==> src/rtl/shift_reg_pkg.sv <==
// shift_reg_pkg: shared op and state encodings for the shift/rotate engine
package shift_reg_pkg;
    typedef enum logic [2:0] {
        OP_LOAD, OP_SHL, OP_SHR, OP_ASR, OP_ROL, OP_ROR, OP_NOP, OP_CLEAR
    } op_t;
    typedef enum logic {ST_IDLE, ST_RUN} state_t;
endpackage

==> src/rtl/shift_reg_step.sv <==
// shift_reg_step: combinational move of q by k single-bit positions (k <= STEP)
//   q/op/k/fill in -> nq (moved value), so (last bit to leave or cross an end; 0 when k=0)
module shift_reg_step
    import shift_reg_pkg::*;
#(
    parameter int WIDTH = 8,
    parameter int STEP = 1,
    localparam int AMT_W = $clog2(WIDTH + 1)
) (
    input  logic [WIDTH-1:0] q,
    input  op_t              op,
    input  logic [AMT_W-1:0] k,
    input  logic             fill,
    output logic [WIDTH-1:0] nq,
    output logic             so
);
    logic msb, in_bit;
    always_comb begin
        nq = q;
        so = 1'b0;
        in_bit = 1'b0;
        msb = op == OP_SHL || op == OP_ROL;
        // unrolled chain of one-bit moves; ASR re-reads the MSB each step to keep the sign
        for (int i = 0; i < STEP; i++) begin
            if (i < int'(k)) begin
                in_bit = (op == OP_SHL || op == OP_SHR) ? fill :
                         (op == OP_ASR || op == OP_ROL) ? nq[WIDTH-1] : nq[0];
                so = msb ? nq[WIDTH-1] : nq[0];
                nq = msb ? {nq[WIDTH-2:0], in_bit} : {in_bit, nq[WIDTH-1:1]};
            end
        end
    end
endmodule

==> src/rtl/shift_reg_engine.sv <==
// shift_reg_engine: multi-cycle load/shift/rotate register with valid/ready command port
//   clk, rst (async, active-low) | cmd_valid/cmd_ready handshake, cmd_op, cmd_amt, load_data, ser_in
//   q register contents, ser_out last bit moved out/around, busy while running, done one-cycle pulse
module shift_reg_engine
    import shift_reg_pkg::*;
#(
    parameter int WIDTH = 8,
    parameter int STEP = 1,
    localparam int AMT_W = $clog2(WIDTH + 1)
) (
    input  logic             clk,
    input  logic             rst,
    input  logic             cmd_valid,
    output logic             cmd_ready,
    input  logic [2:0]       cmd_op,
    input  logic [AMT_W-1:0] cmd_amt,
    input  logic [WIDTH-1:0] load_data,
    input  logic             ser_in,
    output logic [WIDTH-1:0] q,
    output logic             ser_out,
    output logic             busy,
    output logic             done
);
    localparam logic [AMT_W-1:0] W_AMT = AMT_W'(WIDTH);
    localparam logic [AMT_W-1:0] S_AMT = AMT_W'(STEP);
    state_t           state;
    op_t              op, op_r;
    logic             fill_r, step_so;
    logic [AMT_W-1:0] rem, namt, k;
    logic [WIDTH-1:0] step_q;
    assign op = op_t'(cmd_op);
    assign cmd_ready = state == ST_IDLE;
    assign busy = state == ST_RUN;
    assign k = rem < S_AMT ? rem : S_AMT;
    // shifts saturate at a full-width flush; rotates wrap modulo WIDTH
    always_comb
        namt = (op == OP_SHL || op == OP_SHR || op == OP_ASR) ? (cmd_amt > W_AMT ? W_AMT : cmd_amt) :
               (op == OP_ROL || op == OP_ROR) ? cmd_amt % W_AMT : '0;
    shift_reg_step #(.WIDTH(WIDTH), .STEP(STEP)) u_step (
        .q(q), .op(op_r), .k(k), .fill(fill_r), .nq(step_q), .so(step_so)
    );
    always_ff @(posedge clk or negedge rst) begin
        if (!rst) begin
            state <= ST_IDLE;
            q <= '0;
            ser_out <= 1'b0;
            done <= 1'b0;
            rem <= '0;
            op_r <= OP_NOP;
            fill_r <= 1'b0;
        end else begin
            done <= 1'b0;
            if (state == ST_IDLE) begin
                if (cmd_valid) begin
                    op_r <= op;
                    fill_r <= ser_in;
                    if (namt != '0) begin
                        rem <= namt;
                        state <= ST_RUN;
                    end else begin
                        done <= 1'b1;
                        q <= op == OP_LOAD ? load_data : op == OP_CLEAR ? '0 : q;
                    end
                end
            end else begin
                q <= step_q;
                ser_out <= step_so;
                rem <= rem - k;
                if (rem == k) begin
                    state <= ST_IDLE;
                    done <= 1'b1;
                end
            end
        end
    end
endmodule

==> config.mk <==
export PLATFORM = asap7
export DESIGN_NAME = shift_reg_engine
export DESIGN_NICKNAME = d
export VERILOG_FILES = /design/src/rtl/shift_reg_pkg.sv /design/src/rtl/shift_reg_step.sv /design/src/rtl/shift_reg_engine.sv
export SDC_FILE = /design/constraint.sdc
export NUM_CORES = 1
export LEC_CHECK = 0
export ABC_CLOCK_PERIOD_IN_PS = 405
export BUFFER_PORTS_ARGS = -buffer_cell BUFx2_ASAP7_75t_R
export CAP_MARGIN = 10
export CORE_UTILIZATION = 35
export CORNER = BC
export DETAILED_ROUTE_END_ITERATION = 8
export MAX_ROUTING_LAYER = M5
export PLACE_DENSITY = 0.59
export SLEW_MARGIN = 15
export SYNTH_ARGS = -nofsm -noshare
export SYNTH_HDL_FRONTEND = slang
export SYNTH_SLANG_ARGS = --single-unit
==> constraint.sdc <==
# times in ps, capacitances in fF
create_clock -name clk -period 405 [get_ports clk]
set_clock_uncertainty 15 [all_clocks]
set_input_delay 20.25 -clock clk [delete_from_list [all_inputs] [get_ports clk]]
set_output_delay 20.25 -clock clk [all_outputs]
set_load 0.5 [all_outputs]
==> reports/qor.csv, run 1 <==
stage;metric;value;unit
global_routing;global-route wire length before repair;659;um
synthesis;Seq/Total Area, Yosys;0.374;
sta;crit path time final;259;ps
clock_tree;Reg clk slew, reported paths;25;ps
cells_and_area;final net count;227;
die;die area;88.7;um^2
critical_path;slowest stage delay, CP;86;ps
placed_design;Setup Slack @ Placement;149;ps
critical_path;Top delay family on crit path;flip-flops;
routing;Routed WL per cell;1.57;um
placed_design;Final GP Congestion;0.593;
sta;final setup vio count;0;
die;I/O Pins;31;
run_status;status;finished clean;
critical_path;Crit. End Element;register;
critical_path;Critical Path RT;412;ps
critical_path;WP data arrival;266;ps
global_routing;largest net degree at the start of global routing;20;
pwr;Total Power;0.000570;W
clock_tree;root buf cell;BUFx2;
synthesis;Gate Count Post-Synth;142;
cells_and_area;Antenna diodes;0;
sta;Setup TNS;0;ps
clock_tree;TritonCTS buffer count;3;
placed_design;Cells after DPL;236;
die;row count;27;
synthesis;post-synthesis register bit count;19;
sta;setup slack after layout;146;ps
die;total core area;53.5;um^2
sta;Tcrit/Tclk final;0.640;
clock_tree;Clock Sinks;19;
pwr;Leak;11.2;nW
die;Initial Utilization;0.360;
routing;vias per cell;5.95;
routing;Routed WL;411;um
routing;DRT iter0 DRCs;51;
routing;routed vias;1554;
clock_tree;htree depth;1;
synthesis;Netlist cell types;31;
routing;Remaining DRCs;0;
clock_tree;cts repair resizes;0;
clock_tree;Worst-Skew Late Latency;34;ps
global_routing;GRT Total Usage;0.0764;
die;die width;9.42;um
synthesis;Post-Syn Area;19.3;um^2
critical_path;WP buf/inv;1;
global_routing;grt total ovfl;0;
synthesis;Mapped Avg Cell Area;0.136;um^2
cells_and_area;Layout Cells excl Fill;261;
synthesis;YS warnings;1;
placed_design;placed instance area;23.2;um^2
cells_and_area;layout cell share with drive strength beyond 1;0.425;
sta;fmax;3.86;GHz
cells_and_area;fillers;270;
critical_path;Setup CP Type;reg2reg;
critical_path;critical-path cell list;INVx1 -> OR3x1 -> OA21x2 -> OA211x2 -> AOI21x1;
cells_and_area;commonest non-fill, non-tap cell in the layout;BUFx2;
cells_and_area;P&R area growth vs syn;29.7;%
sta;RSZ-0062 raised after global routing;false;
critical_path;crit path launch type;register;
sta;Slew Limit Fails;0;
pwr;Worst IR Drop VDD;3.56;mV
critical_path;worst-path fanout max;18;
critical_path;Worst path slowest cell;DFFASRHQNx1;
sta;Tightest Pin Transition;101;ps
cells_and_area;design area;25.0;um^2
placed_design;DP HPWL;317;um
sta;max_slew headroom;0.684;
cells_and_area;commonest non-fill, non-tap cells in the layout;BUFx2 (55), INVx1 (19), DFFASRHQNx1 (19), TIEHIx1 (19), AO21x1 (16);
die;Die Ht;9.42;um
routing;DRT Pass-1 Iters;4;
sta;Final Hold Fails;0;
min_path;HP Class;in2reg;
clock_tree;CTS tree;built;
clock_tree;CTS Buffer Depth;2;
pwr;pwr dens;22800;nW/um^2
routing;Post-DRT Antenna Nets;0;
placed_design;number of port buffers;30;
global_routing;vias in the first global route;1459;
flow_run;Max-Cap Viols;0;
==> layout make-up <==
cell class | instances | area, um^2 | share of cell area
Multi-Input combinational cell | 95 | 10.5 | 0.422
Sequential cell | 19 | 7.20 | 0.288
Timing Repair Buffer | 51 | 3.72 | 0.149
Tap cell | 54 | 1.57 | 0.0630
Inverter | 19 | 0.831 | 0.0333
Tie cell | 19 | 0.831 | 0.0333
Clock buffer | 4 | 0.292 | 0.0117
==> routing by layer <==
metal	global-route usage	wire (um)	vias up
M1	-	-	615
M2	0.131	165	867
M3	0.117	200	58
M4	0.0154	28	14
M5	0.0229	16	0
M6	-	0	0
M7	-	0	-
==> metrics by stage <==
stage	hold WS, ps	utilization
3_3_place_gp	14.9	0.433
6_report	3.13	0.467
5_1_grt	2.91	0.467
4_1_cts	0.323	0.465
2_1_floorplan	-20.5	-
3_5_place_dp	15.2	0.433
==> synth_stat cells <==
| cell | instances | share of area |
|---|---|---|
| OAI22x1 | 2 | 0.015 |
| NOR2x1 | 7 | 0.032 |
| BUFx6f | 1 | 0.0076 |
| XOR2x2 | 2 | 0.017 |
| INVx1 | 19 | 0.043 |
| NAND2x2 | 1 | 0.0076 |
| OR3x1 | 4 | 0.018 |
| OAI21x1 | 8 | 0.048 |
| OA222x2 | 1 | 0.0091 |
| AOI21x1 | 3 | 0.018 |
| BUFx2 | 7 | 0.026 |
| AO221x1 | 6 | 0.045 |
| AO211x2 | 2 | 0.024 |
| OA211x2 | 5 | 0.030 |
| AO221x2 | 1 | 0.0083 |
| OA21x2 | 9 | 0.048 |
| AND5x1 | 1 | 0.0061 |
| OR2x2 | 3 | 0.014 |
| AND2x2 | 5 | 0.023 |
| XNOR2x2 | 1 | 0.0083 |
| AND3x1 | 4 | 0.018 |
| NOR3x1 | 1 | 0.0083 |
| AND4x1 | 3 | 0.016 |
| DFFASRHQNx1 | 19 | 0.37 |
| OA22x2 | 1 | 0.0076 |
| TIEHIx1 | 1 | 0.0023 |
| OR2x4 | 1 | 0.0061 |
| AO31x2 | 1 | 0.012 |
| AO32x1 | 2 | 0.012 |
| NAND2x1 | 5 | 0.023 |
| AO21x1 | 16 | 0.073 |
==> where the power goes <==
group | leakage, nW | internal, W | switching [W]
clock | 0.174 | 0.0000132 | 0.0000224
combinational | 8.77 | 0.000196 | 0.000153
sequential | 2.20 | 0.000125 | 0.0000596
total | 11.2 | 0.000335 | 0.000235
==> state kept, by name (all words and copies together) (netlist names) <==
name and flops:
done 1, ser_out 1, op_r 3, busy 1, q 8, rem 4
fill_r 1
==> logic make-up (layout without fill, tap and decap cells) <==
kind of cell,after synthesis,in the layout,share of synthesized area
compound gates,57,57,0.351
simple gates,35,35,0.171
buf+inv,27,74,0.0772
flops,19,19,0.374
xor+xnor,3,3,0.0250
other cells,1,19,0.00227
==> worst register-to-register path, stage delays in order (launching register included) <==
cell         delay, ps
DFFASRHQNx1         86
INVx1               47
OR3x1               36
OA21x2              23
OA211x2             32
AOI21x1              9
==> worst paths after layout <==
check / start / to / slack, ps / depth (start not counted)
min reg2reg: q[7] / q[7] / 34 / 1
max: busy / q[7] / 146 / 5
max reg2reg: busy / q[7] / 146 / 5
min: cmd_op[1] / op_r[1] / 3 / 3
max in group asynchronous: rst / op_r[1] / 327 / 4
min in group asynchronous: rst / q[6] / 8 / 4
==> what timing repair did <==
action                     CTS  global route
setup buffers                0             0
hold buffers                20             1
setup endpoints to repair    0             0
hold endpoints to repair    35             1
Note: power is estimated with default switching activity, not from simulation.
==> inputs of run 2 (changes only) <==
Settings changed: ABC_AREA set to 1, ABC_CLOCK_PERIOD_IN_PS 405 to 260, PLACE_DENSITY 0.59 to 0.58.
Clock period 405 ps to 260 ps, I/O delays scaled along.
==> run 2 against run 1 <==
  * Via count rose by 14%
  * Flip-flop and latch count did not move
  * Critical endpoint is now q[0]
  * Sequential power rose by 19%
  * First-iteration DRC count fell by 53%
  * Design area rose by 19%
  * Combinational power rose by 39%
  * Highest routed layer unchanged
  * Synthesized area rose by 19%
  * Routed wire length rose by 9.7%
  * Sequential share of layout area fell by 4.7 points
  * Worst hold slack got worse by 1.7 ps
  * Final cell count rose by 24%
  * Power rose by 37%
==> reports/qor.csv, run 2 <==
stage;metric;value;unit
die;die width;10.1;um
routing;Routed WL;451;um
cells_and_area;commonest non-fill, non-tap cell in the layout;BUFx2;
cells_and_area;fillers;368;
synthesis;Mapped Avg Cell Area;0.123;um^2
sta;Setup TNS;0;ps
synthesis;Commonest cells post-synth;INVx1 (27), OAI21x1 (25), DFFASRHQNx1 (19);
routing;vias per cell;5.46;
global_routing;largest net degree at the start of global routing;20;
routing;DRT Pass-1 Iters;2;
min_path;HP Class;in2reg;
routing;routed vias;1764;
cells_and_area;Layout Cells excl Fill;323;
synthesis;Synth top area share;0.313;
die;Initial Utilization;0.365;
critical_path;crit path launch type;register;
placed_design;Final GP Congestion;0.564;
sta;Slew Limit Fails;0;
global_routing;grt total ovfl;0;
synthesis;Seq/Total Area, Yosys;0.313;
global_routing;vias in the first global route;1782;
sta;Tcrit/Tclk final;0.826;
cells_and_area;design area;29.8;um^2
pwr;Worst IR Drop VDD;5.14;mV
cells_and_area;commonest non-fill, non-tap cells in the layout;BUFx2 (63), INVx1 (27), OAI21x1 (25);
die;I/O Pins;31;
cells_and_area;Largest Register;q;
clock_tree;CTS tree;built;
synthesis;synth top area cells;DFFASRHQNx1 (31%), OAI21x1 (13%), AOI21x1 (7.6%);
clock_tree;Clock Sinks;19;
routing;Post-DRT Antenna Nets;0;
routing;DRT iter0 DRCs;24;
global_routing;global-route wire length before repair;778;um
cells_and_area;Antenna diodes;0;
cells_and_area;Top Registers;q (8), rem (4), op_r (3);
placed_design;Cells after DPL;289;
die;total core area;63.0;um^2
clock_tree;htree depth;1;
critical_path;Setup CP Type;reg2reg;
critical_path;Critical Path RT;268;ps
synthesis;Gate Count Post-Synth;187;
synthesis;YS warnings;1;
sta;RSZ-0062 raised after global routing;false;
flow_run;Max-Cap Viols;0;
die;Die Ht;10.1;um
die;die area;102;um^2
synthesis;post-synthesis async set-or-reset flop share;1.00;
die;row count;29;
clock_tree;root buf cell;BUFx2;
synthesis;post-synthesis register bit count;19;
global_routing;GRT Total Usage;0.0766;
cells_and_area;final net count;285;
sta;Tightest Pin Transition;74.8;ps
synthesis;Main synth FF type;DFFASRHQNx1;
placed_design;placed instance area;27.2;um^2
routing;Routed WL per cell;1.40;um
pwr;Leak;15.4;nW
pwr;Total Power;0.000782;W
sta;max_slew headroom;0.766;
sta;crit path time final;215;ps
clock_tree;CTS Buffer Depth;2;
pwr;pwr dens;26200;nW/um^2
run_status;status;finished clean;
sta;Final Hold Fails;0;
critical_path;worst-path fanout max;16;
clock_tree;Post-CTS Setup Bufs;0;
synthesis;Post-Syn Area;23.0;um^2
sta;WHS;1.44;ps
cells_and_area;P&R area growth vs syn;29.7;%
clock_tree;Reg clk slew, reported paths;24;ps
synthesis;leading area contributor after synthesis;DFFASRHQNx1;
critical_path;WP data arrival;223;ps
routing;Remaining DRCs;0;
sta;fmax;4.66;GHz
sta;final setup vio count;0;
critical_path;Crit. End Element;register;
clock_tree;Worst-Skew Late Latency;34;ps
cells_and_area;max reg flops;8;
placed_design;number of port buffers;30;
synthesis;most frequent cell after synthesis;INVx1;
clock_tree;TritonCTS buffer count;3;
synthesis;Netlist cell types;26;
cells_and_area;layout cell share with drive strength beyond 1;0.328;
placed_design;DP HPWL;351;um
==> run 2: final cells by class <==
type                       instances  area, um^2  share of cell area
sequential                        19        7.20               0.241
inverter                          30        1.41              0.0474
clock buffer                       4       0.452              0.0151
tap                               58        1.69              0.0567
timing repair buffer              64        4.72               0.158
multi-input combinational        129        13.5               0.453
tie                               19       0.831              0.0278
==> run 2: path summary, 6_finish.rpt <==
check	from	end	slack, ps	depth (start not counted)
hold reg to reg	rem[1]	rem[1]	29	1
setup / recovery	op_r[0]	q[0]	45	7
max in group asynchronous	rst	op_r[2]	192	4
min in group asynchronous	rst	op_r[0]	4	4
hold / removal	cmd_valid	op_r[2]	1	4
setup reg to reg	op_r[0]	q[0]	45	7
==> run 2: routing by layer <==
layer	routed length [um]	track usage	vias to the layer above
M7	0	-	-
M6	0	-	0
M5	10	0.0182	0
M4	28	0.0105	9
M3	231	0.126	51
M2	181	0.129	958
M1	-	-	746
==> run 2: timing repair <==
action,in CTS,in global routing
hold buffers,30,0
hold endpoints to repair,35,0
gates resized for setup,0,0
==> run 2: logic make-up (layout without fill, tap and decap cells) <==
family	Yosys count	after routing	synth area share
AOI/OAI and AO/OA	64	64	0.302
and+or+nand+nor	64	64	0.279
buffers and inverters	38	98	0.0970
DFF	19	19	0.313
other	1	19	0.00190
xor gates and xnor gates	1	1	0.00697
==> run 2: worst max-delay path, cell delays in order, from the launching register on <==
cell	delay (ps)
DFFASRHQNx1	63
INVx1	14
AO21x1	22
NAND2x2	28
INVx1	22
NAND3x1	20
AOI21x1	9
OAI21x1	9
==> run 2: power breakdown <==
part / switching, W / total [W] / internal [W]
registers: 0.0000536 / 0.000220 / 0.000167
clock network: 0.0000355 / 0.0000771 / 0.0000416
logic: 0.000284 / 0.000484 / 0.000201
total: 0.000373 / 0.000782 / 0.000409
==> run 2: metrics by stage <==
step	util	setup slack, ps
floorplan	-	62.7
global placement	0.432	48.8
detailed placement	0.432	46.4
CTS	0.474	44.4
global route	0.474	34.8
finish	0.474	45.3
==> inputs of run 3 (changes only) <==
Settings changed: ABC_CLOCK_PERIOD_IN_PS 260 to 186, PLACE_DENSITY 0.58 to 0.6.
Clock period 260 ps to 186 ps, I/O delays scaled along.
==> run 3 against run 2 <==
  * The run now ends with negative setup slack unresolved
  * Via count is 7.7% higher
  * Die area did not move
  * Global-route usage grew 0.55 points
  * Flip-flop and latch count is the same
  * Power rose by 58%
  * First-iteration DRC count is 33% lower
  * Routed wire length grew 5.8%
  * Sequential share of layout area is 1.7 points lower
  * Sequential power rose by 36%
==> reports/qor.csv, run 3 (synthesized netlist as in run 2, its figures left out) <==
stage;metric;value;unit
run_status;status;finished with violations;
run_status;failing checks;negative setup slack;
cells_and_area;commonest non-fill, non-tap cells in the layout;BUFx2 (60), OAI21x1 (25), BUFx3 (25);
global_routing;largest net degree at the start of global routing;20;
routing;Remaining DRCs;0;
cells_and_area;commonest non-fill, non-tap cell in the layout;BUFx2;
die;I/O Pins;31;
sta;setup slack after layout;-2.25;ps
critical_path;worst r2r src;op_r[0];
critical_path;r2r setup slk;-2;ps
cells_and_area;max reg flops;8;
sta;final setup vio count;5;
routing;vias per cell;5.51;
placed_design;number of port buffers;30;
clock_tree;htree depth;1;
die;Initial Utilization;0.365;
routing;Routed WL per cell;1.38;um
routing;M3 wire length;241;um
clock_tree;Reg clk slew, reported paths;26;ps
clock_tree;root buf cell;BUFx2;
clock_tree;TritonCTS buffer count;3;
flow_run;Max-Cap Viols;0;
min_path;HP Class;in2reg;
die;die width;10.1;um
critical_path;Worst Reg-to-Reg Cells;8;
cells_and_area;FF/Latch Area;7.20;um^2
routing;DRT Pass-1 Iters;2;
cells_and_area;P&R area growth vs syn;39.5;%
global_routing;vias in the first global route;1856;
global_routing;GRT Total Usage;0.0821;
routing;routed vias;1900;
cells_and_area;Top Registers;q (8), rem (4), op_r (3);
die;Die Ht;10.1;um
clock_tree;Worst-Skew Late Latency;35;ps
sta;fmax;5.31;GHz
critical_path;WP data arrival;195;ps
critical_path;reg-to-reg endpoint;q[5];
die;total core area;63.0;um^2
pwr;pwr dens;38400;nW/um^2
cells_and_area;Largest Register;q;
cells_and_area;layout cell share with drive strength beyond 1;0.394;
min_path;Hold Path Cell Cnt;6;
critical_path;worst-path fanout max;6;
cells_and_area;final net count;307;
sta;crit path time final;188;ps
min_path;min-delay src;cmd_amt[0];
routing;M2 WL;185;um
sta;Setup TNS;-6.33;ps
die;die area;102;um^2
routing;Routed WL;477;um
cells_and_area;design area;32.1;um^2
sta;Tcrit/Tclk final;1.01;
critical_path;Setup CP Type;reg2reg;
global_routing;grt total ovfl;0;
routing;M4 Wirelength;36;um
pwr;Worst IR Drop VDD;6.80;mV
critical_path;crit path launch type;register;
pwr;Leak;17.6;nW
routing;uppermost layer routed;M5;
global_routing;global-route wire length before repair;823;um
cells_and_area;Antenna diodes;0;
placed_design;Final GP Congestion;0.567;
sta;RSZ-0062 raised after global routing;true;
clock_tree;Clock Sinks;19;
sta;max_slew headroom;0.772;
sta;Slew Limit Fails;0;
cells_and_area;fillers;374;
cells_and_area;Multi-input gate area;13.5;um^2
placed_design;DP HPWL;373;um
min_path;WHS Endpoint;rem[0];
die;row count;29;
placed_design;placed instance area;29.2;um^2
routing;Post-DRT Antenna Nets;0;
clock_tree;CTS tree;built;
critical_path;Crit. End Element;register;
clock_tree;CTS Buffer Depth;2;
sta;Tightest Pin Transition;72.8;ps
sta;Final Hold Fails;0;
routing;DRT iter0 DRCs;16;
critical_path;Critical Path RT;192;ps
## run 3: routing by layer
metal / vias to the layer above / GRT usage
M2: 1012 / 0.143
M3: 88 / 0.131
M7: - / -
M1: 790 / -
M5: 0 / 0.0207
M4: 10 / 0.0101
M6: 0 / -
## run 3: area by class of cell
type                            instances  share of cell area
Multi-Input combinational cell        129               0.422
Sequential cell                        19               0.224
Timing Repair Buffer                   86               0.216
Tap cell                               58              0.0527
Inverter                               30              0.0454
Tie cell                               19              0.0259
Clock buffer                            4              0.0141
## run 3: how the worst max path moves through the flow
stage	start	end	slack (ps)	depth (start not counted)
4_1_cts	op_r[0]	q[5]	-2	8
3_5_place_dp	cmd_op[2]	q[5]	-0.7	10
2_1_floorplan	op_r[2]	q[7]	-2	7
3_3_place_gp	op_r[0]	q[5]	1	8
6_report	op_r[0]	q[5]	-2	8
5_1_grt	op_r[0]	q[6]	-8	8
## run 3: report_power, final
part | leakage (nW) | internal, W | total [W] | switching (W)
registers | 2.05 | 0.000233 | 0.000299 | 0.0000663
clock network | 0.359 | 0.0000583 | 0.000110 | 0.0000519
logic | 15.2 | 0.000383 | 0.000823 | 0.000440
total | 17.6 | 0.000674 | 0.00123 | 0.000559
## run 3: what timing repair did
item                                   CTS  global route
setup endpoints to repair                5             8
hold buffers                            27             0
setup buffers                            3             1
endpoints found under the hold margin   35             0
cloned                                   1             0
pin swaps                                0             1
resized for setup                        1             2
## run 3: per-stage QoR
step,utilization,setup WS (ps),cells,power (W),hold WS (ps)
6_report,0.510,-2.25,345,0.00123,1.41
5_1_grt,0.510,-7.52,345,0.00128,2.05
4_1_cts,0.508,-2.03,344,0.00123,0.653
3_5_place_dp,0.464,-0.733,309,0.00108,4.30
3_3_place_gp,0.464,1.26,309,0.00108,4.46
2_1_floorplan,-,-2.23,205,0.000880,-31.5
## run 3: worst max-delay path: stages (launching register included)
cell	delay (ps)
DFFASRHQNx1	56
INVx1	14
AO21x2	19
NAND2x2	11
BUFx6f	17
NOR2x1	8
AO21x1	14
AOI21x1	9
OAI21x1	10
